This run uses the ASAP7 PDK with modified .lib files. The gates' delay, capacitance and power values were changed, so the results differ from those of the original ASAP7. The other PDK files (.lef, .gds, wire RC) are unchanged.

--- src/rtl/alu_ctrl_fsm.sv ---
// Control FSM for the alu: fetch 16-bit instr, decode to alu controls, keep the PSR, resolve branches.
// Latency: 3 cycles per instruction (FETCH -> DECODE -> EXECUTE), strobes pulse once in EXECUTE.
// Backpressure: FETCH holds with fetch_req_o high until instr_valid_i is seen; no other stalls.
module alu_ctrl_fsm #(
  parameter int DATA_W = 16,
  parameter int FLAG_W = 5
) (
  input  logic              clk_i,
  input  logic              reset_i,
  input  logic [DATA_W-1:0] instr_i,
  input  logic              instr_valid_i,
  input  logic [FLAG_W-1:0] alu_flags_i,
  output logic              fetch_req_o,
  output logic [3:0]        alu_opcode_o,
  output logic              alu_cin_o,
  output logic              a_zero_o,
  output logic [3:0]        rdest_addr_o,
  output logic [3:0]        rsrc_addr_o,
  output logic              imm_sel_o,
  output logic [DATA_W-1:0] imm_out_o,
  output logic              reg_we_o,
  output logic              pc_inc_o,
  output logic              pc_branch_o,
  output logic [DATA_W-1:0] branch_disp_o,
  output logic [FLAG_W-1:0] psr_o
);

  // PSR bit positions {Z,C,O,L,N}
  localparam int PSR_Z = 4;
  localparam int PSR_C = 3;
  localparam int PSR_O = 2;
  localparam int PSR_L = 1;
  localparam int PSR_N = 0;

  // Primary opcodes / reg-form extensions (alu opcode encoding shares these values)
  localparam logic [3:0] OP_REG  = 4'b0000;
  localparam logic [3:0] OP_AND  = 4'b0001;
  localparam logic [3:0] OP_OR   = 4'b0010;
  localparam logic [3:0] OP_XOR  = 4'b0011;
  localparam logic [3:0] OP_LSH  = 4'b0100;
  localparam logic [3:0] OP_ADD  = 4'b0101;
  localparam logic [3:0] OP_ADDU = 4'b0110;
  localparam logic [3:0] OP_ADDC = 4'b0111;
  localparam logic [3:0] OP_SHFT = 4'b1000;
  localparam logic [3:0] OP_NOT  = 4'b1000;
  localparam logic [3:0] OP_SUB  = 4'b1001;
  localparam logic [3:0] OP_SUBC = 4'b1010;
  localparam logic [3:0] OP_CMP  = 4'b1011;
  localparam logic [3:0] OP_BCND = 4'b1100;
  localparam logic [3:0] OP_ASHU = 4'b1100;
  localparam logic [3:0] OP_MOVI = 4'b1101;
  localparam logic [3:0] EXT_MOV = 4'b1101;

  typedef enum logic [1:0] {
    S_FETCH   = 2'd0,
    S_DECODE  = 2'd1,
    S_EXECUTE = 2'd2
  } state_t;

  state_t            state_q, state_d;
  logic [DATA_W-1:0] ir_q, ir_d;
  logic [FLAG_W-1:0] psr_q, psr_d;

  logic [3:0]        ir_op, ir_ext, ir_cond;
  logic [DATA_W-1:0] sext8, zext8, sext4;

  logic [3:0]        dec_op;
  logic              dec_isel, dec_az, dec_we, dec_arith, dec_cmp, dec_br;
  logic [DATA_W-1:0] dec_imm;
  logic              br_taken;
  logic              in_exec;

  assign ir_op   = ir_q[15:12];
  assign ir_cond = ir_q[11:8];
  assign ir_ext  = ir_q[7:4];
  assign sext8   = {{(DATA_W-8){ir_q[7]}}, ir_q[7:0]};
  assign zext8   = {{(DATA_W-8){1'b0}}, ir_q[7:0]};
  assign sext4   = {{(DATA_W-4){ir_q[3]}}, ir_q[3:0]};

  // Instruction decode from IR; anything unrecognised falls through as a NOP
  always_comb begin
    dec_op    = 4'b0000;
    dec_isel  = 1'b0;
    dec_az    = 1'b0;
    dec_we    = 1'b0;
    dec_arith = 1'b0;
    dec_cmp   = 1'b0;
    dec_br    = 1'b0;
    dec_imm   = '0;
    case (ir_op)
      OP_REG: begin
        case (ir_ext)
          OP_ADD, OP_ADDC, OP_SUB, OP_SUBC: begin
            dec_op    = ir_ext;
            dec_we    = 1'b1;
            dec_arith = 1'b1;
          end
          OP_CMP: begin
            dec_op  = ir_ext;
            dec_cmp = 1'b1;
          end
          OP_ADDU, OP_AND, OP_OR, OP_XOR, OP_NOT: begin
            dec_op = ir_ext;
            dec_we = 1'b1;
          end
          EXT_MOV: begin
            // MOV is ADDU with the A operand forced to zero
            dec_op = OP_ADDU;
            dec_az = 1'b1;
            dec_we = 1'b1;
          end
          default: ;
        endcase
      end
      OP_ADD, OP_ADDC, OP_SUB, OP_SUBC: begin
        dec_op    = ir_op;
        dec_isel  = 1'b1;
        dec_imm   = sext8;
        dec_we    = 1'b1;
        dec_arith = 1'b1;
      end
      OP_CMP: begin
        dec_op   = ir_op;
        dec_isel = 1'b1;
        dec_imm  = sext8;
        dec_cmp  = 1'b1;
      end
      OP_ADDU, OP_AND, OP_OR, OP_XOR: begin
        // logical/unsigned immediates are zero-extended
        dec_op   = ir_op;
        dec_isel = 1'b1;
        dec_imm  = zext8;
        dec_we   = 1'b1;
      end
      OP_MOVI: begin
        dec_op   = OP_ADDU;
        dec_az   = 1'b1;
        dec_isel = 1'b1;
        dec_imm  = sext8;
        dec_we   = 1'b1;
      end
      OP_SHFT: begin
        case (ir_ext)
          4'b0100: begin
            dec_op = OP_LSH;
            dec_we = 1'b1;
          end
          4'b1100: begin
            dec_op = OP_ASHU;
            dec_we = 1'b1;
          end
          4'b0000: begin
            dec_op   = OP_LSH;
            dec_isel = 1'b1;
            dec_imm  = sext4;
            dec_we   = 1'b1;
          end
          4'b0001: begin
            dec_op   = OP_ASHU;
            dec_isel = 1'b1;
            dec_imm  = sext4;
            dec_we   = 1'b1;
          end
          default: ;
        endcase
      end
      OP_BCND: dec_br = 1'b1;
      default: ;
    endcase
  end

  // Branch condition evaluated against the registered PSR
  always_comb begin
    br_taken = 1'b0;
    case (ir_cond)
      4'h0: br_taken =  psr_q[PSR_Z];
      4'h1: br_taken = ~psr_q[PSR_Z];
      4'h2: br_taken =  psr_q[PSR_C];
      4'h3: br_taken = ~psr_q[PSR_C];
      4'h4: br_taken =  psr_q[PSR_L];
      4'h5: br_taken = ~psr_q[PSR_L];
      4'h6: br_taken =  psr_q[PSR_N];
      4'h7: br_taken = ~psr_q[PSR_N];
      4'h8: br_taken =  psr_q[PSR_O];
      4'h9: br_taken = ~psr_q[PSR_O];
      4'hA: br_taken = ~psr_q[PSR_L] & ~psr_q[PSR_Z];
      4'hB: br_taken =  psr_q[PSR_L] |  psr_q[PSR_Z];
      4'hC: br_taken = ~psr_q[PSR_N] & ~psr_q[PSR_Z];
      4'hD: br_taken =  psr_q[PSR_N] |  psr_q[PSR_Z];
      4'hE: br_taken = 1'b1;
      default: br_taken = 1'b0;
    endcase
  end

  // Next state, IR capture and PSR update
  always_comb begin
    state_d = state_q;
    ir_d    = ir_q;
    psr_d   = psr_q;
    case (state_q)
      S_FETCH: begin
        if (instr_valid_i) begin
          ir_d    = instr_i;
          state_d = S_DECODE;
        end
      end
      S_DECODE: state_d = S_EXECUTE;
      S_EXECUTE: begin
        state_d = S_FETCH;
        if (dec_arith) begin
          psr_d[PSR_C] = alu_flags_i[PSR_C];
          psr_d[PSR_O] = alu_flags_i[PSR_O];
        end
        if (dec_cmp) begin
          psr_d[PSR_Z] = alu_flags_i[PSR_Z];
          psr_d[PSR_L] = alu_flags_i[PSR_L];
          psr_d[PSR_N] = alu_flags_i[PSR_N];
        end
      end
      default: state_d = S_FETCH;
    endcase
  end

  // State, IR and PSR registers with synchronous reset
  always_ff @(posedge clk_i) begin
    if (reset_i) begin
      state_q <= S_FETCH;
      ir_q    <= '0;
      psr_q   <= '0;
    end else begin
      state_q <= state_d;
      ir_q    <= ir_d;
      psr_q   <= psr_d;
    end
  end

  // Strobes only in EXECUTE; reset kills them combinationally so a mid-EXECUTE reset has no effect
  assign in_exec = (state_q == S_EXECUTE) && !reset_i;

  // Output drive: datapath selects follow IR, strobes gated by EXECUTE
  always_comb begin
    fetch_req_o   = (state_q == S_FETCH);
    alu_opcode_o  = reset_i ? 4'b0000 : dec_op;
    alu_cin_o     = psr_q[PSR_C];
    a_zero_o      = dec_az;
    rdest_addr_o  = ir_q[11:8];
    rsrc_addr_o   = ir_q[3:0];
    imm_sel_o     = dec_isel;
    imm_out_o     = dec_imm;
    branch_disp_o = sext8;
    psr_o         = psr_q;
    reg_we_o      = in_exec & dec_we;
    pc_branch_o   = in_exec & dec_br & br_taken;
    pc_inc_o      = in_exec & ~(dec_br & br_taken);
  end

endmodule
--- config.mk ---
export PLATFORM = asap7
export DESIGN_NAME = alu_ctrl_fsm
export DESIGN_NICKNAME = d
export VERILOG_FILES = /design/src/rtl/alu_ctrl_fsm.sv
export SDC_FILE = /design/constraint.sdc
export NUM_CORES = 1
export LEC_CHECK = 0
export BUFFER_PORTS_ARGS = -buffer_cell BUFx2_ASAP7_75t_R
export CORE_UTILIZATION = 50
export CORNER = TC
export CTS_CLUSTER_SIZE = 12
export DETAILED_ROUTE_END_ITERATION = 16
export GPL_TIMING_DRIVEN = 1
export HOLD_SLACK_MARGIN = 6.0
export PLACE_DENSITY = 0.83
export SLEW_MARGIN = 10
export SYNTH_ARGS = -nofsm -noshare
export SYNTH_HDL_FRONTEND = slang
export SYNTH_SLANG_ARGS = --single-unit
export TC_NLDM_LIB_FILES = /design/modified/asap7sc7p5t_AO_RVT_TT_nldm_211120.lib /design/modified/asap7sc7p5t_INVBUF_RVT_TT_nldm_220122.lib /design/modified/asap7sc7p5t_OA_RVT_TT_nldm_211120.lib /design/modified/asap7sc7p5t_SIMPLE_RVT_TT_nldm_211120.lib /design/modified/asap7sc7p5t_SEQ_RVT_TT_nldm_220123.lib
--- constraint.sdc ---
# times in ps, capacitances in fF
create_clock -name clk_i -period 570 [get_ports clk_i]
set_input_delay 57 -clock clk_i [delete_from_list [all_inputs] [get_ports clk_i]]
set_output_delay 57 -clock clk_i [all_outputs]
set_load 2 [all_outputs]
--- asap7_excerpts/config.mk ---
# From asap7/config.mk (excerpt)
# A value set with ?= is a default, which the design's own settings replace.
export DONT_USE_CELLS          = *x1p*_ASAP7* *xp*_ASAP7*
export DONT_USE_CELLS          += SDF* ICG*
export PLACE_DENSITY ?= 0.60
export MIN_ROUTING_LAYER       ?= M2
export MIN_CLK_ROUTING_LAYER   ?= M4
export MAX_ROUTING_LAYER       ?= M7
--- asap7_excerpts/tech.lef ---
# From asap7/lef/asap7_tech_1x_201209.lef (excerpt)
LAYER M2
  TYPE ROUTING ;
  DIRECTION HORIZONTAL ;
  WIDTH 0.018 ;
  PITCH 0.045 0.036 ;
END M2
LAYER M3
  TYPE ROUTING ;
  DIRECTION VERTICAL ;
  PITCH 0.036 ;
  WIDTH 0.018 ;
END M3
LAYER M4
  TYPE ROUTING ;
  DIRECTION HORIZONTAL ;
  PITCH 0.048 ;
  WIDTH 0.024 ;
END M4
LAYER M5
  TYPE ROUTING ;
  DIRECTION VERTICAL ;
  PITCH 0.048 ;
  WIDTH 0.024 ;
END M5
LAYER M6
  TYPE ROUTING ;
  DIRECTION HORIZONTAL ;
  PITCH 0.064 ;
  WIDTH 0.032 ;
END M6
LAYER M7
  TYPE ROUTING ;
  DIRECTION VERTICAL ;
  PITCH 0.064 ;
  WIDTH 0.032 ;
  TYPE ROUTING ;
  DIRECTION VERTICAL ;
END M7
# From asap7/lef/asap7sc7p5t_28_R_1x_220121a.lef (excerpt)
SITE asap7sc7p5t
  CLASS CORE ;
  SIZE 0.054 BY 0.270 ;
END asap7sc7p5t
--- asap7_excerpts/setRC.tcl ---
# From asap7/setRC.tcl (excerpt)
# Resistance in kohm and capacitance in fF, per um of wire. Final timing uses extracted values instead.
set_layer_rc -layer M2 -resistance 4.62311E-02 -capacitance 1.84542E-01
set_layer_rc -layer M3 -resistance 3.63251E-02 -capacitance 1.53955E-01
set_layer_rc -layer M4 -resistance 2.03083E-02 -capacitance 1.89434E-01
set_layer_rc -layer M5 -resistance 1.93005E-02 -capacitance 1.71593E-01
set_layer_rc -layer M6 -resistance 1.18619E-02 -capacitance 1.76146E-01
set_layer_rc -layer M7 -resistance 1.25311E-02 -capacitance 1.47030E-01
set_wire_rc -signal -resistance 3.23151E-02 -capacitance 1.73323E-01
set_wire_rc -clock -resistance 5.13971E-02 -capacitance 1.44549E-01
--- asap7_excerpts/modified/cells.lib ---
/* modified .lib: these are not the original PDK's values */
/* Excerpt of the modified library that the flow read. It holds, for a selection of cell families,
   the type with the most instances after synthesis (run 1). It also covers part of the worst setup
   path after synthesis (run 1). Delay tables are given for some arcs of that path, cut to the rows
   and columns near its slews and loads. Of an arc's conditions, only those that set its delay on
   the path are kept. The other tables are samples, cut to their first index points. All files have
   the units and conditions of the first. Everything else is left out. */
/* /design/modified/asap7sc7p5t_AO_RVT_TT_nldm_211120.lib (modified) */
library (asap7sc7p5t_AO_RVT_TT_nldm_211120) {
  delay_model : table_lookup;
  capacitive_load_unit (1,ff);
  leakage_power_unit : "1pW";
  time_unit : "1ps";
  voltage_unit : "1V";
  nom_voltage : 0.7;
  lu_table_template (delay_template_7x7_x1) {
    variable_1 : input_net_transition;
    variable_2 : total_output_net_capacitance;
  }
  cell (AO21x1_ASAP7_75t_R) {
    area : 0.08748;
    leakage_power () {
      value : 82.5064;
    }
    pin (Y) {
      direction : output;
      function : "(A1 * A2) + (B)";
      max_capacitance : 46.08;
    }
    pin (A1) {
      direction : input;
      capacitance : 0.500422;
    }
    pin (A2) {
      direction : input;
      capacitance : 0.513018;
    }
    pin (B) {
      direction : input;
      capacitance : 0.513663;
    }
  }
  cell (AOI211x1_ASAP7_75t_R) {
    area : 0.17496;
    pin (Y) {
      direction : output;
      function : "(!A1 * !B * !C) + (!A2 * !B * !C)";
      max_capacitance : 46.08;
      timing () {
        related_pin : "C";
        timing_sense : negative_unate;
        timing_type : combinational;
        when : "(!A1 * A2 * !B)";
        cell_rise (delay_template_7x7_x1) {
          index_1 ("20, 40, 80");
          index_2 ("1.44, 2.88, 5.76");
          values ( \
            "18.853, 26.4439, 41.7243", \
            "23.8314, 32.1949, 47.4275", \
            "30.3624, 41.4333, 58.8626" \
          );
        }
      }
    }
    pin (A1) {
      direction : input;
      capacitance : 0.739217;
    }
    pin (A2) {
      direction : input;
      capacitance : 0.814552;
    }
    pin (B) {
      direction : input;
      capacitance : 0.792605;
    }
    pin (C) {
      direction : input;
      capacitance : 0.867771;
    }
  }
}
/* /design/modified/asap7sc7p5t_INVBUF_RVT_TT_nldm_220122.lib (modified) */
library (asap7sc7p5t_INVBUF_RVT_TT_nldm_211120) {
  lu_table_template (delay_template_7x7_x1) {
    variable_1 : input_net_transition;
    variable_2 : total_output_net_capacitance;
  }
  power_lut_template (power_template_7x7_x1) {
    variable_1 : input_transition_time;
    variable_2 : total_output_net_capacitance;
  }
  cell (BUFx2_ASAP7_75t_R) {
    area : 0.0729;
    leakage_power () {
      value : 158.254;
    }
    pin (Y) {
      direction : output;
      function : "A";
      max_capacitance : 92.16;
      internal_power () {
        related_pin : "A";
        rise_power (power_template_7x7_x1) {
          index_1 ("5, 10, 20");
          index_2 ("1.44, 2.88");
          values ( \
            "0.203338, 0.213062", \
            "0.199073, 0.20799", \
            "0.190196, 0.195888" \
          );
        }
      }
    }
    pin (A) {
      direction : input;
      capacitance : 0.502222;
    }
  }
  cell (BUFx3_ASAP7_75t_R) {
    area : 0.08748;
    pin (Y) {
      direction : output;
      function : "A";
      max_capacitance : 92.16;
      timing () {
        related_pin : "A";
        timing_sense : positive_unate;
        timing_type : combinational;
        cell_fall (delay_template_7x7_x1) {
          index_1 ("20, 40");
          index_2 ("5.76, 11.52");
          values ( \
            "29.3714, 36.1999", \
            "36.1388, 43.1711" \
          );
        }
      }
    }
    pin (A) {
      direction : input;
      capacitance : 0.591815;
    }
  }
  cell (INVx1_ASAP7_75t_R) {
    area : 0.04374;
    leakage_power () {
      value : 55.2515;
    }
    pin (Y) {
      direction : output;
      function : "!A";
      max_capacitance : 46.08;
      timing () {
        related_pin : "A";
        timing_sense : negative_unate;
        timing_type : combinational;
        cell_rise (delay_template_7x7_x1) {
          index_1 ("5, 10");
          index_2 ("0.72, 1.44, 2.88");
          values ( \
            "6.28551, 8.95554, 14.1737", \
            "7.91642, 10.5705, 15.7547" \
          );
        }
      }
    }
    pin (A) {
      direction : input;
      capacitance : 0.669522;
    }
  }
}
/* /design/modified/asap7sc7p5t_OA_RVT_TT_nldm_211120.lib (modified) */
library (asap7sc7p5t_OA_RVT_TT_nldm_211120) {
  lu_table_template (delay_template_7x7_x1) {
    variable_1 : input_net_transition;
    variable_2 : total_output_net_capacitance;
  }
  power_lut_template (power_template_7x7_x1) {
    variable_1 : input_transition_time;
    variable_2 : total_output_net_capacitance;
  }
  cell (OA211x2_ASAP7_75t_R) {
    area : 0.11664;
    leakage_power () {
      value : 109.328;
    }
    pin (Y) {
      direction : output;
      function : "(A1 * B * C) + (A2 * B * C)";
      max_capacitance : 92.16;
      internal_power () {
        related_pin : "C";
        when : "(!A1 * A2 * B)";
        rise_power (power_template_7x7_x1) {
          index_1 ("5, 10");
          index_2 ("1.44, 2.88");
          values ( \
            "0.31564, 0.326008", \
            "0.312334, 0.322936" \
          );
        }
      }
    }
    pin (A1) {
      direction : input;
      capacitance : 0.575949;
    }
    pin (A2) {
      direction : input;
      capacitance : 0.609951;
    }
    pin (B) {
      direction : input;
      capacitance : 0.464698;
    }
    pin (C) {
      direction : input;
      capacitance : 0.477256;
    }
  }
  cell (OA21x2_ASAP7_75t_R) {
    area : 0.10206;
    pin (Y) {
      direction : output;
      function : "(A1 * B) + (A2 * B)";
      max_capacitance : 92.16;
      timing () {
        related_pin : "A1";
        timing_sense : positive_unate;
        timing_type : combinational;
        cell_rise (delay_template_7x7_x1) {
          index_1 ("20, 40");
          index_2 ("1.44, 2.88, 5.76");
          values ( \
            "36.9695, 42.1454, 51.2784", \
            "44.9316, 50.2195, 59.3278" \
          );
        }
      }
    }
    pin (A1) {
      direction : input;
      capacitance : 0.654527;
    }
    pin (A2) {
      direction : input;
      capacitance : 0.690171;
    }
    pin (B) {
      direction : input;
      capacitance : 0.675732;
    }
  }
}
/* /design/modified/asap7sc7p5t_SIMPLE_RVT_TT_nldm_211120.lib (modified) */
library (asap7sc7p5t_SIMPLE_RVT_TT_nldm_211120) {
  lu_table_template (delay_template_7x7_x1) {
    variable_1 : input_net_transition;
    variable_2 : total_output_net_capacitance;
  }
  cell (AND3x1_ASAP7_75t_R) {
    area : 0.08748;
    leakage_power () {
      value : 111.844;
    }
    pin (Y) {
      direction : output;
      function : "(A * B * C)";
      max_capacitance : 46.08;
      timing () {
        related_pin : "A";
        timing_sense : positive_unate;
        timing_type : combinational;
        cell_rise (delay_template_7x7_x1) {
          index_1 ("5, 10, 20");
          index_2 ("0.72, 1.44, 2.88");
          values ( \
            "18.6177, 21.8328, 27.3311", \
            "19.7192, 22.9744, 28.4095", \
            "22.1553, 25.317, 30.8057" \
          );
        }
      }
    }
    pin (A) {
      direction : input;
      capacitance : 0.53078;
    }
    pin (B) {
      direction : input;
      capacitance : 0.497714;
    }
    pin (C) {
      direction : input;
      capacitance : 0.497061;
    }
  }
  cell (NAND2x1_ASAP7_75t_R) {
    area : 0.08748;
    leakage_power () {
      value : 74.8131;
    }
    pin (Y) {
      direction : output;
      function : "(!A) + (!B)";
      max_capacitance : 46.08;
      timing () {
        related_pin : "A";
        timing_sense : negative_unate;
        timing_type : combinational;
        cell_rise (delay_template_7x7_x1) {
          index_1 ("5, 10, 20");
          index_2 ("0.72, 1.44");
          values ( \
            "10.0658, 12.9411", \
            "11.7297, 14.6994", \
            "15.2782, 18.1919" \
          );
        }
      }
    }
    pin (A) {
      direction : input;
      capacitance : 1.12881;
    }
    pin (B) {
      direction : input;
      capacitance : 1.12898;
    }
  }
  cell (NOR2x1_ASAP7_75t_R) {
    area : 0.08748;
    leakage_power () {
      value : 67.2915;
    }
    pin (Y) {
      direction : output;
      function : "(!A * !B)";
      max_capacitance : 46.08;
      timing () {
        related_pin : "A";
        timing_sense : negative_unate;
        timing_type : combinational;
        cell_rise (delay_template_7x7_x1) {
          index_1 ("5, 10, 20");
          index_2 ("0.72, 1.44");
          values ( \
            "9.8759, 12.8614", \
            "11.4759, 14.4849", \
            "14.0162, 17.3645" \
          );
        }
      }
    }
    pin (A) {
      direction : input;
      capacitance : 0.921251;
    }
    pin (B) {
      direction : input;
      capacitance : 0.935806;
    }
  }
  cell (OR2x2_ASAP7_75t_R) {
    area : 0.08748;
    pin (Y) {
      direction : output;
      function : "(A) + (B)";
      max_capacitance : 92.16;
      timing () {
        related_pin : "B";
        timing_sense : positive_unate;
        timing_type : combinational;
        cell_fall (delay_template_7x7_x1) {
          index_1 ("20, 40");
          index_2 ("1.44, 2.88, 5.76");
          values ( \
            "36.8843, 41.5072, 49.2012", \
            "44.9092, 49.6016, 57.3346" \
          );
        }
      }
    }
    pin (A) {
      direction : input;
      capacitance : 0.521919;
    }
    pin (B) {
      direction : input;
      capacitance : 0.536387;
    }
  }
  cell (OR3x1_ASAP7_75t_R) {
    area : 0.08748;
    leakage_power () {
      value : 76.0656;
    }
    pin (Y) {
      direction : output;
      function : "(A) + (B) + (C)";
      max_capacitance : 46.08;
    }
    pin (A) {
      direction : input;
      capacitance : 0.609254;
    }
    pin (B) {
      direction : input;
      capacitance : 0.569654;
    }
    pin (C) {
      direction : input;
      capacitance : 0.569948;
    }
  }
  cell (OR5x1_ASAP7_75t_R) {
    area : 0.11664;
    pin (Y) {
      direction : output;
      function : "(A) + (B) + (C) + (D) + (E)";
      max_capacitance : 46.08;
      timing () {
        related_pin : "C";
        timing_sense : positive_unate;
        timing_type : combinational;
        cell_fall (delay_template_7x7_x1) {
          index_1 ("20, 40, 80");
          index_2 ("0.72, 1.44");
          values ( \
            "62.3184, 68.4434", \
            "67.5302, 73.6877", \
            "76.1415, 82.4896" \
          );
        }
      }
    }
    pin (A) {
      direction : input;
      capacitance : 0.532161;
    }
    pin (B) {
      direction : input;
      capacitance : 0.483757;
    }
    pin (C) {
      direction : input;
      capacitance : 0.482046;
    }
    pin (D) {
      direction : input;
      capacitance : 0.482695;
    }
    pin (E) {
      direction : input;
      capacitance : 0.521122;
    }
  }
}
/* /design/modified/asap7sc7p5t_SEQ_RVT_TT_nldm_220123.lib (modified) */
library (asap7sc7p5t_SEQ_RVT_TT_nldm_220123) {
  lu_table_template (delay_template_7x7) {
    variable_1 : input_net_transition;
    variable_2 : total_output_net_capacitance;
  }
  power_lut_template (passive_power_template_7x1) {
    variable_1 : input_transition_time;
  }
  cell (DFFHQNx1_ASAP7_75t_R) {
    area : 0.2916;
    leakage_power () {
      value : 266.495;
    }
    pin (QN) {
      direction : output;
      function : "IQN";
      max_capacitance : 46.08;
      timing () {
        related_pin : "CLK";
        timing_sense : non_unate;
        timing_type : rising_edge;
        cell_fall (delay_template_7x7) {
          index_1 ("5, 10, 20");
          index_2 ("0.72, 1.44, 2.88, 5.76");
          values ( \
            "60.8313, 67.843, 78.9862, 95.6374", \
            "63.1613, 70.1711, 81.3154, 97.9671", \
            "67.545, 74.5568, 85.6988, 102.355" \
          );
        }
      }
    }
    pin (CLK) {
      direction : input;
      capacitance : 0.536452;
      internal_power () {
        when : "(!D * !QN)";
        fall_power (passive_power_template_7x1) {
          index_1 ("5, 10");
          values ( \
            "0.608267, 0.604629" \
          );
        }
      }
    }
    pin (D) {
      direction : input;
      capacitance : 0.631469;
    }
    ff (IQN,IQNN) {
      clocked_on : "CLK";
      next_state : "!D";
    }
  }
}
(results with the modified .lib)
Use of the excerpt's cells after synthesis (run 1)
{"lib_cell": "BUFx2", "count": 46, "total_area_um2": 3.353}
{"lib_cell": "OA211x2", "count": 24, "total_area_um2": 2.799}
{"lib_cell": "DFFHQNx1", "count": 23, "total_area_um2": 6.707}
{"lib_cell": "AO21x1", "count": 23, "total_area_um2": 2.012}
{"lib_cell": "INVx1", "count": 23, "total_area_um2": 1.006}
{"lib_cell": "NAND2x1", "count": 15, "total_area_um2": 1.312}
{"lib_cell": "OR3x1", "count": 10, "total_area_um2": 0.875}
{"lib_cell": "NOR2x1", "count": 9, "total_area_um2": 0.787}
{"lib_cell": "OA21x2", "count": 8, "total_area_um2": 0.816}
{"lib_cell": "AND3x1", "count": 7, "total_area_um2": 0.612}
{"lib_cell": "OR2x2", "count": 5, "total_area_um2": 0.437}
{"lib_cell": "BUFx3", "count": 3, "total_area_um2": 0.262}
{"lib_cell": "AOI211x1", "count": 2, "total_area_um2": 0.350}
{"lib_cell": "OR5x1", "count": 2, "total_area_um2": 0.233}
{"lib_cell": "other types (14)", "count": 40, "total_area_um2": 4.520}
{"lib_cell": "total", "count": 240, "total_area_um2": 26.084}

Worst setup path after synthesis (run 1), arc by arc
No wires, ideal clock.
{"block": "synth_path_start", "path_type": "register -> output", "launch_clk_at_ps": 0.0}
{"lib_cell": "DFFHQNx1", "pins": "CLK to QN", "edge_in_out": "rise to fall", "input_slew_ps": 0.0, "fanout": 2, "load_cap_fF": 1.72, "arc_delay_ps": 67.7}
{"lib_cell": "BUFx3", "pins": "A to Y", "edge_in_out": "fall to fall", "input_slew_ps": 36.0, "fanout": 10, "load_cap_fF": 7.39, "arc_delay_ps": 36.8}
{"lib_cell": "OR2x2", "pins": "B to Y", "edge_in_out": "fall to fall", "input_slew_ps": 22.7, "fanout": 4, "load_cap_fF": 2.87, "arc_delay_ps": 42.5}
{"lib_cell": "OR5x1", "pins": "C to Y", "edge_in_out": "fall to fall", "input_slew_ps": 21.7, "fanout": 1, "load_cap_fF": 0.87, "arc_delay_ps": 64.0}
{"lib_cell": "AOI211x1", "pins": "C to Y", "edge_in_out": "fall to rise", "input_slew_ps": 23.4, "fanout": 2, "load_cap_fF": 1.77, "arc_delay_ps": 21.5}
{"lib_cell": "OA21x2", "pins": "A1 to Y", "edge_in_out": "rise to rise", "input_slew_ps": 30.9, "fanout": 1, "load_cap_fF": 2.00, "arc_delay_ps": 43.4}
{"block": "synth_path_end", "t_arrival_ps": 275.9, "required_ps": 513.0, "path_slack_ps": 237.1}

(results with the modified .lib)
==> results.json, run 1 <==
{
  "number_of_setup_violations_in_the_final_report": 0,
  "grt_pass1_vias": 2006,
  "cts_h_tree_lvls": 1,
  "clk_pin_slew_ps": 44,
  "tritoncts": "built",
  "hold_removal_path_class": "in2reg",
  "grt_max_degree": 27,
  "ant_nets": 0,
  "gr-total-overflow": 0,
  "vias_per_cell": 6.79,
  "cts_max_path_bufs": 2,
  "post_synth_num_cell_types": 28,
  "syn-mean-instance-area_um2": 0.109,
  "postPlaceCellArea_um2": 29.1,
  "coreArea_um2": 50.4,
  "clock_tree.root_cell": "BUFx2_ASAP7_75t_R",
  "dieHeight_um": 9.22,
  "slowest_stage_cell_cp": "DFFHQNx1_ASAP7_75t_R",
  "port_buffers": 79,
  "start_util_pct": 51.7,
  "dieArea_um2": 85.0,
  "critical_path.cell_chain": "NAND2x1, OR2x2, OR4x1, OAI21x1, OA21x2, BUFx2",
  "worstSetupStartpointType": "flop",
  "clk_latency_worst_skew_pair_ps": 51,
  "globalplace.congestion": 0.517,
  "worstSetupEndpointType": "output port",
  "timing.final.max_slew_violations": 0,
  "worstPathBufferInverterCount": 1,
  "timing.critical_path.required_ps": 513,
  "cp_slowest_stage_delay_ps": 134,
  "timing.max_slew.rel_slack_pct": 51.4,
  "worst_ep_arrival_time_ps": 406,
  "worst_hold_slack_ps": 33.8,
  "number_of_hold_violations_in_the_final_report": 0,
  "leakage_power_uw": 0.0258,
  "worst_setup_slack_before_clock_tree_synthesis_ps": 179,
  "worst-path-max-fanout": 11,
  "hold_buffers": 0,
  "antenna-diode-count": 0,
  "dp_hpwl_um": 438,
  "finClkSkew_ps": 4.55,
  "worst-slew-pin-transition_ps": 156,
  "run_status": "completed",
  "clock_sink_count": 23,
  "num-nets-final": 294,
  "synth.yosys.seq_area_share_pct": 25.7,
  "synthFlopType": "DFFHQNx1_ASAP7_75t_R",
  "post_cts.resized_instances": 0,
  "m3RoutedLength_um": 263,
  "synth_cells": 240,
  "post-route-period-util_pct": 81.2,
  "finalWorstPathRequiredPeriod_ps": 463,
  "critical_path.top_delay_family": "simple AND/OR/NAND/NOR gates",
  "synth-seq-cells": 23,
  "route.detailed.wl_per_inst_um": 1.73,
  "drv_cap": 0,
  "drt_iter0_drc": 55,
  "ys_warn_count": 1,
  "area_growth_pct": 12.8,
  "cts_buffers": 3,
  "timing.setup.critical_path_class": "reg2out",
  "grt_pass1_wl_um": 884,
  "drt_wl_total_um": 555,
  "io_pins": 80,
  "routed_wl_m4_um": 72,
  "rsz0062_at_grt": "false",
  "synth_fp_nets": 264,
  "synth_async_sr_flop_share_pct": 0,
  "fin_area_um2": 29.4,
  "peakVddDrop_v": 0.00141,
  "post-route-worst-setup-slack_ps": 107,
  "max_freq_mhz": 2160,
  "grt_use_total_pct": 7.82,
  "power.density_nw_per_um2": 4720,
  "num_vias": 2178,
  "fraction_of_final_layout_cells_with_drive_strength_greater_than_1_pct": 48.0,
  "syn-cell-area_um2": 26.1,
  "final_core_utilization_pct": 58.4,
  "width_of_the_die_um": 9.22,
  "core.rowCount": 26,
  "fin_tns_setup_ps": 0,
  "wl_m2_um": 196,
  "drc": 0,
  "postCtsSetupRepairBufs": 0,
  "firstDrtPassIters": 4
}
## routing by layer
layer  track usage, %  share of wire, %
M3               15.7                47
M6                  0                 0
M7                  0                 0
M4               4.37                13
M2               15.9                35
M5               2.04               4.1
## sequential cells by signal (all words and copies together), names as in the netlist
name     cells
psr_o        5
state_q      2
ir_q        16
## metrics by stage
stage                     total power, µW  std cells
after floorplan                       110        240
after global placement                116        317
after detailed placement              116        317
after CTS                             139        321
after global routing                  143        321
final                                 139        321
## final timing paths
check	to	depth (start not counted)	slack, ps	from
min reg2reg	state_q[1]	1	85	state_q[1]
min	state_q[0]	2	34	instr_valid_i
max	alu_opcode_o[1]	6	107	ir_q[15]
max reg2reg	psr_o[2]	5	221	ir_q[13]
## Yosys cell counts, types with 3 or more instances
library cell          count  area, µm²
AOI21x1_ASAP7_75t_R       4      0.467
OA211x2_ASAP7_75t_R      24       2.80
AND2x2_ASAP7_75t_R        6      0.525
BUFx4f_ASAP7_75t_R        3      0.350
AO32x1_ASAP7_75t_R        6      0.700
OR2x2_ASAP7_75t_R         5      0.437
AO21x1_ASAP7_75t_R       23       2.01
OR4x1_ASAP7_75t_R         3      0.306
INVx1_ASAP7_75t_R        23       1.01
OA21x2_ASAP7_75t_R        8      0.816
BUFx2_ASAP7_75t_R        46       3.35
AND4x1_ASAP7_75t_R        5      0.510
AND3x1_ASAP7_75t_R        7      0.612
OAI21x1_ASAP7_75t_R       3      0.350
BUFx3_ASAP7_75t_R         3      0.262
NOR2x1_ASAP7_75t_R        9      0.787
DFFHQNx1_ASAP7_75t_R     23       6.71
NAND2x1_ASAP7_75t_R      15       1.31
OR3x1_ASAP7_75t_R        10      0.875
## report_power, final
| group | switching (µW) | total [µW] | internal (µW) |
|---|---|---|---|
| Sequential | 6.12 | 60.5 | 54.3 |
| Combinational | 24.0 | 53.2 | 29.2 |
| Clock | 15.2 | 25.2 | 10.0 |
## area by class of cell
cell class / count / area [µm²]
Fill cell: 300 / 21.0
Multi-Input combinational cell: 138 / 14.0
Sequential cell: 23 / 6.71
Timing Repair Buffer: 79 / 5.76
Tap cell: 52 / 1.52
Inverter: 25 / 1.12
Clock buffer: 4 / 0.321
## kinds of logic (layout without fill, tap and decap cells)
family | Yosys count | in the layout | synth area share (%)
compound gates | 72 | 72 | 29.8
buf+inv | 79 | 108 | 20.6
flops | 23 | 23 | 25.7
simple gates | 66 | 66 | 23.9
## layout by cell type, fill, tap and decap left out
master and n:
BUFx2_ASAP7_75t_R 82, OA211x2_ASAP7_75t_R 24, INVx1_ASAP7_75t_R 23, AO21x1_ASAP7_75t_R 23, DFFHQNx1_ASAP7_75t_R 23, NAND2x1_ASAP7_75t_R 15
OR3x1_ASAP7_75t_R 10, NOR2x1_ASAP7_75t_R 9, OA21x2_ASAP7_75t_R 8, AND3x1_ASAP7_75t_R 7, AND2x2_ASAP7_75t_R 6, AO32x1_ASAP7_75t_R 6
AND4x1_ASAP7_75t_R 5, OR2x2_ASAP7_75t_R 5, AOI21x1_ASAP7_75t_R 4, OAI21x1_ASAP7_75t_R 3, OR4x1_ASAP7_75t_R 3, INVx2_ASAP7_75t_R 2
OR5x1_ASAP7_75t_R 2, AOI211x1_ASAP7_75t_R 2, NAND3x1_ASAP7_75t_R 2, NAND2x2_ASAP7_75t_R 1, AO22x1_ASAP7_75t_R 1, NOR3x1_ASAP7_75t_R 1
AO221x1_ASAP7_75t_R 1, BUFx4_ASAP7_75t_R 1
(Power assumes the default switching activity.)
==> run 2, diff against run 1 <==
--- a/config.mk
+++ b/config.mk
@@ -5,14 +5,15 @@
 export SDC_FILE = /design/constraint.sdc
 export NUM_CORES = 1
 export LEC_CHECK = 0
+export ABC_AREA = 1
 export BUFFER_PORTS_ARGS = -buffer_cell BUFx2_ASAP7_75t_R
-export CORE_UTILIZATION = 50
+export CORE_UTILIZATION = 47
 export CORNER = TC
 export CTS_CLUSTER_SIZE = 12
 export DETAILED_ROUTE_END_ITERATION = 16
 export GPL_TIMING_DRIVEN = 1
 export HOLD_SLACK_MARGIN = 6.0
-export PLACE_DENSITY = 0.83
+export PLACE_DENSITY = 0.81
 export SLEW_MARGIN = 10
 export SYNTH_ARGS = -nofsm -noshare
 export SYNTH_HDL_FRONTEND = slang
==> constraint.sdc (replaced) <==
# times in ps, capacitances in fF
create_clock -name clk_i -period 380 [get_ports clk_i]
set_input_delay 38 -clock clk_i [delete_from_list [all_inputs] [get_ports clk_i]]
set_output_delay 38 -clock clk_i [all_outputs]
set_load 2 [all_outputs]
(results with the modified .lib)
==> results.json, run 2 <==
{
  "synth_async_sr_flop_share_pct": 0,
  "power.density_nw_per_um2": 6380,
  "timing.final.max_slew_violations": 0,
  "vias_per_cell": 5.73,
  "cp_slowest_stage_delay_ps": 94,
  "route.detailed.wl_per_inst_um": 1.43,
  "gr-total-overflow": 0,
  "worstPathBufferInverterCount": 2,
  "globalplace.congestion": 0.526,
  "grt_pass1_vias": 2202,
  "number_of_flip_flops_in_the_largest_register": 16,
  "timing.setup.critical_path_class": "reg2out",
  "synth.most_common_cell": "INVx1_ASAP7_75t_R",
  "cts_buffers": 3,
  "finalWorstPathRequiredPeriod_ps": 366,
  "number_of_cells_traversed_by_the_worst_hold_path": 3,
  "synth.yosys.seq_area_share_pct": 23.4,
  "post_synth_num_cell_types": 26,
  "synth.area.top_cells": "DFFHQNx1_ASAP7_75t_R (23%), OA21x2_ASAP7_75t_R (12%), AOI21x1_ASAP7_75t_R (12%)",
  "clockPowerShare_pct": 15.9,
  "fin_tns_setup_ps": 0,
  "number_of_setup_violations_in_the_final_report": 0,
  "critical_path.cell_chain": "INVx2, NOR2x2, NAND2x2, OR2x6, NOR2x2, AO21x2, BUFx2",
  "finClkSkew_ps": 4.75,
  "power.share.switching_pct": 34.5,
  "layout.cells.most_common_list": "BUFx2_ASAP7_75t_R (108), INVx1_ASAP7_75t_R (42), OA21x2_ASAP7_75t_R (35)",
  "final-seq-area_um2": 6.77,
  "placed_cells": 361,
  "min-delay-start": "reset_i",
  "cts_max_path_bufs": 2,
  "worst-slew-pin-transition_ps": 142,
  "clock_tree.root_cell": "BUFx2_ASAP7_75t_R",
  "tritoncts": "built",
  "dieArea_um2": 96.3,
  "hold_removal_path_class": "in2reg",
  "num_vias": 2291,
  "area_used_by_multi_input_combinational_logic_um2": 15.9,
  "core.rowCount": 28,
  "dieHeight_um": 9.81,
  "grtUsagem2_pct": 16.1,
  "num-nets-final": 369,
  "netSwitchingPower_uw": 79.0,
  "grt_pass1_wl_um": 937,
  "ant_nets": 0,
  "dp_hpwl_um": 463,
  "power.share.sequential_pct": 38.2,
  "mostFrequentLayoutCell": "BUFx2_ASAP7_75t_R",
  "startpoint_of_the_worst_register_to_register_path": "ir_q[4]",
  "area_growth_pct": 24.9,
  "worstReg2RegEnd": "psr_o[0]",
  "timing.reg2reg.setup_slack_ps": 90,
  "rr_worst_depth": 8,
  "peakVddDrop_v": 0.00209,
  "yosysTopAreaCell": "DFFHQNx1_ASAP7_75t_R",
  "slowest_stage_cell_cp": "DFFHQNx1_ASAP7_75t_R",
  "syn-mean-instance-area_um2": 0.107,
  "number_of_hold_violations_in_the_final_report": 0,
  "largest_register": "ir_q",
  "io_pins": 80,
  "rsz0062_at_grt": "false",
  "clock_sink_count": 23,
  "worstHoldEndpoint": "psr_o[3]",
  "synth_cells": 267,
  "drc": 0,
  "grt_max_degree": 21,
  "worst_ep_arrival_time_ps": 328,
  "leakage_power_uw": 0.0344,
  "grt.m4_usage_pct": 1.84,
  "worstSetupStartpointType": "flop",
  "power.combinational.fraction_pct": 45.9,
  "post-synth-top-area-fraction_pct": 23.4,
  "synthFlopType": "DFFHQNx1_ASAP7_75t_R",
  "firstDrtPassIters": 2,
  "antenna-diode-count": 0,
  "filler_cell_count": 333,
  "max_freq_mhz": 2730,
  "start_util_pct": 48.8,
  "power.internal_uw": 150,
  "cts_h_tree_lvls": 1,
  "coreArea_um2": 58.8,
  "crit_top_cell": "NOR2x2_ASAP7_75t_R",
  "postPlaceCellArea_um2": 32.7,
  "port_buffers": 79,
  "run_status": "completed",
  "ys_warn_count": 1,
  "fin_cells": 400,
  "globalRoutem3Util_pct": 13.3,
  "timing.max_slew.rel_slack_pct": 55.8,
  "width_of_the_die_um": 9.81,
  "worst-path-max-fanout": 8,
  "drt_wl_total_um": 570,
  "drt_iter0_drc": 15,
  "fin_area_um2": 35.8,
  "timing.critical_path.required_ps": 342,
  "critical_path.top_delay_family": "flip-flops",
  "post-route-period-util_pct": 96.4,
  "netlist_top_cells_count": "INVx1_ASAP7_75t_R (42), OA21x2_ASAP7_75t_R (35), BUFx2_ASAP7_75t_R (33), AOI21x1_ASAP7_75t_R (30), DFFHQNx1_ASAP7_75t_R (23)",
  "grt_use_total_pct": 7.29,
  "syn-cell-area_um2": 28.7,
  "clk_pin_slew_ps": 47,
  "clk_latency_worst_skew_pair_ps": 54,
  "synth_fp_nets": 291,
  "grt_most_used_layer": "M2",
  "worstSetupEndpointType": "output port",
  "drv_cap": 0,
  "synth-seq-cells": 23,
  "fraction_of_final_layout_cells_with_drive_strength_greater_than_1_pct": 55.5
}
## run 2: cell count changes after synthesis, sizes merged, moves of 5 or more
cell,change
OR3,-6
AO32,-6
AND4,-5
OA211,-24
NOR2,+10
AND2,+7
INV,+28
AND3,+7
OA21,+27
BUF,-11
AO21,-20
AOI21,+26
## run 2: stage by stage
stage / utilization, % / power [µW] / setup slack [ps] / hold slack [ps]
after floorplan: - / 176 / 74.2 / 36.3
after CTS: 59.8 / 226 / 0.0183 / 9.85
final: 60.9 / 229 / 13.9 / 9.93
after global placement: 55.6 / 186 / 71.6 / 57.0
after global routing: 60.9 / 235 / 0.444 / 9.39
after detailed placement: 55.6 / 187 / 65.8 / 57.4
## run 2: final cells by class
class                   count  share of cell area [%]
multi-input cells         148                    44.3
repair buffers            116                    24.2
flip-flops and latches     23                    18.9
inverters                  53                    7.21
well taps                  56                    4.56
clock buffers               3                   0.611
clock inverters             1                   0.204
## run 2: cells by family (layout without fill, tap and decap cells)
logic type	count (synthesis)	in the layout	share of synthesized area, %
AO/OA/AOI/OAI	74	74	29.1
buffers and inverters	96	173	21.4
flip-flops	23	23	23.4
AND/OR/NAND/NOR	74	74	26.1
## run 2: layer usage
metal	share of wire, %	routed length (µm)	vias up
M5	8.4	48	0
M4	6.7	38	52
M1	-	-	960
M3	44	252	133
M6	0	0	0
M2	40	230	1146
M7	0	0	-
## run 2: worst min-delay path: cells and delay by family
family / cells / cell delay (ps)
compound gates: 1 / 11
buf+inv: 1 / 28
simple gates: 1 / 16
## run 2: repair_timing
item | CTS | global route
endpoints found under the hold margin | 22 | 0
setup buffers | 3 | 6
setup endpoints to repair | 10 | 10
hold buffers | 26 | 0
resized for setup | 2 | 3
## run 2: power groups by stage
stage,combinational [µW],clock [µW],sequential [µW]
after floorplan,86.4,0,89.2
after global placement,94.9,0,91.6
after detailed placement,95.4,0,91.7
after CTS,102,36.6,87.8
after global routing,109,37.9,87.8
final,105,36.3,87.4
## run 2: how the worst max path moves through the flow
stage / cells past startpoint / from / endpoint / slack [ps]
global route: 9 / ir_q[8] / pc_inc_o / 0.4
finish: 7 / ir_q[14] / imm_out_o[11] / 14
floorplan: 6 / ir_q[15] / imm_out_o[10] / 74
detailed placement: 9 / ir_q[8] / pc_inc_o / 66
global placement: 9 / ir_q[8] / pc_inc_o / 72
CTS: 6 / ir_q[6] / imm_out_o[12] / 0.02
==> run 3, diff against run 2 <==
==> constraint.sdc (replaced) <==
# times in ps, capacitances in fF
create_clock -name clk_i -period 380 [get_ports clk_i]
set_input_delay 76 -clock clk_i [delete_from_list [all_inputs] [get_ports clk_i]]
set_output_delay 76 -clock clk_i [all_outputs]
set_load 2 [all_outputs]
(results with the modified .lib)
==> results.json, run 3 (synthesized netlist as in run 2, its figures left out) <==
{
  "run_status": "complete, but fails checks",
  "failed_checks": "negative setup slack",
  "dieHeight_um": 9.81,
  "hold_buffers": 0,
  "number_of_flip_flops_in_the_largest_register": 16,
  "hold_removal_path_class": "in2reg",
  "routed_wl_m4_um": 58,
  "clk_pin_slew_ps": 45,
  "postPlaceCellArea_um2": 33.1,
  "vias_per_cell": 5.81,
  "worst-path-max-fanout": 8,
  "timing.max_slew.rel_slack_pct": 63.6,
  "worst_ep_arrival_time_ps": 318,
  "clock_tree.root_cell": "BUFx2_ASAP7_75t_R",
  "timing.setup.critical_path_class": "reg2out",
  "mostFrequentLayoutCell": "BUFx2_ASAP7_75t_R",
  "number_of_setup_violations_in_the_final_report": 17,
  "rsz0062_at_grt": "true",
  "number_of_hold_violations_in_the_final_report": 0,
  "filler_cell_count": 320,
  "clk_latency_worst_skew_pair_ps": 52,
  "antenna-diode-count": 0,
  "worst-slew-pin-transition_ps": 116,
  "width_of_the_die_um": 9.81,
  "route.detailed.wl_per_inst_um": 1.49,
  "cts_h_tree_lvls": 1,
  "leakage_power_uw": 0.0362,
  "cts_max_path_bufs": 2,
  "start_util_pct": 48.8,
  "grt_max_degree": 18,
  "coreArea_um2": 58.8,
  "area_growth_pct": 23.2,
  "total_power_uw": 233,
  "drt_iter0_drc": 14,
  "port_buffers": 79,
  "critical_path.cell_chain": "INVx2, NOR2x2, AND2x2, OR3x1, AO21x2, BUFx3",
  "dieArea_um2": 96.3,
  "finClkSkew_ps": 4.81,
  "clock_sink_count": 23,
  "top_metal_used": "M5",
  "timing.critical_path.required_ps": 304,
  "grt_use_total_pct": 7.20,
  "grt_pass1_vias": 2133,
  "max_freq_mhz": 2540,
  "cts_buffers": 3,
  "core.rowCount": 28,
  "dp_hpwl_um": 463,
  "largest_register": "ir_q",
  "timing.final.max_slew_violations": 0,
  "io_pins": 80,
  "m3RoutedLength_um": 263,
  "drv_cap": 0,
  "post-route-period-util_pct": 104,
  "fraction_of_final_layout_cells_with_drive_strength_greater_than_1_pct": 53.1,
  "rr_worst_depth": 8,
  "globalplace.congestion": 0.536,
  "fin_area_um2": 35.3,
  "drc": 0,
  "drt_wl_total_um": 571,
  "finalWorstPathRequiredPeriod_ps": 394,
  "slowest_stage_cell_cp": "DFFHQNx1_ASAP7_75t_R",
  "tritoncts": "built",
  "worstSetupStartpointType": "flop",
  "peakVddDrop_v": 0.00249,
  "cp_slowest_stage_delay_ps": 99,
  "post-route-worst-setup-slack_ps": -13.5,
  "number_of_cells_traversed_by_the_worst_hold_path": 2,
  "worst_hold_slack_ps": 26.3,
  "worstSetupEndpointType": "output port",
  "ant_nets": 0,
  "num_vias": 2220,
  "firstDrtPassIters": 2,
  "wl_m2_um": 209,
  "layout.cells.most_common_list": "BUFx2_ASAP7_75t_R (59), INVx1_ASAP7_75t_R (40), OA21x2_ASAP7_75t_R (35), BUFx3_ASAP7_75t_R (35), AOI21x1_ASAP7_75t_R (30)",
  "power.density_nw_per_um2": 6600,
  "grt_pass1_wl_um": 921,
  "gr-total-overflow": 0,
  "num-nets-final": 351
}
## run 3: changes by cell type in the layout (fill, tap and decap cells not counted), moves of 2 or more
cell | previous run | this run
INVx2_ASAP7_75t_R | 7 | 9
INVx1_ASAP7_75t_R | 42 | 40
BUFx2_ASAP7_75t_R | 108 | 59
BUFx3_ASAP7_75t_R | 10 | 35
DFFHQNx2_ASAP7_75t_R | 4 | 1
BUFx6f_ASAP7_75t_R | 1 | 6
DFFHQNx1_ASAP7_75t_R | 19 | 22
## run 3: layout make-up
class                   instances  area [µm²]  area share, %
repair buffers                 98        8.14           23.0
well taps                      56        1.63           4.62
inverters                      53        2.61           7.38
flip-flops and latches         23        6.72           19.0
clock buffers                   4       0.321          0.908
multi-input cells             148        15.9           45.0
## run 3: per-layer routing
layer,up-vias,track usage (%)
M5,0,3.67
M4,50,2.47
M1,924,-
M2,1113,15.3
M7,-,0
M3,133,13.7
M6,0,0
## run 3: through the flow
| stage | utilization, % | std cells | setup slack (ps) | TNS (ps) |
|---|---|---|---|---|
| 2_1_floorplan | - | 267 | 36.2 | 0 |
| 3_3_place_gp | 56.2 | 365 | 35.4 | 0 |
| 3_5_place_dp | 56.2 | 365 | 30.9 | 0 |
| 4_1_cts | 59.7 | 381 | -16.5 | -179 |
| 5_1_grt | 60.1 | 382 | -24.5 | -382 |
| 6_report | 60.1 | 382 | -13.5 | -158 |
## run 3: power by group
group / switching (µW) / internal (µW)
Sequential: 4.61 / 81.6
Clock: 23.2 / 15.0
Combinational: 50.1 / 58.5
Total: 78.0 / 155
## run 3: final timing paths
check / to / slack, ps / start
hold reg to reg: state_q[1] / 82 / state_q[0]
setup reg to reg: psr_o[0] / 86 / ir_q[15]
setup / recovery: imm_out_o[11] / -14 / ir_q[14]
hold / removal: state_q[0] / 26 / instr_valid_i
## run 3: critical path, delay by kind of cell, from the launching register on
kind	cells	cell delay [ps]
compound gates	1	33
buf+inv	2	45
simple gates	3	89
flops	1	99
## run 3: repair_timing
item | 4_1_cts | 5_1_grt
endpoints found under the hold margin | 0 | 0
resized for setup | 33 | 5
pin swaps | 10 | 7
setup buffers | 12 | 1
endpoints found under the setup margin | 22 | 24
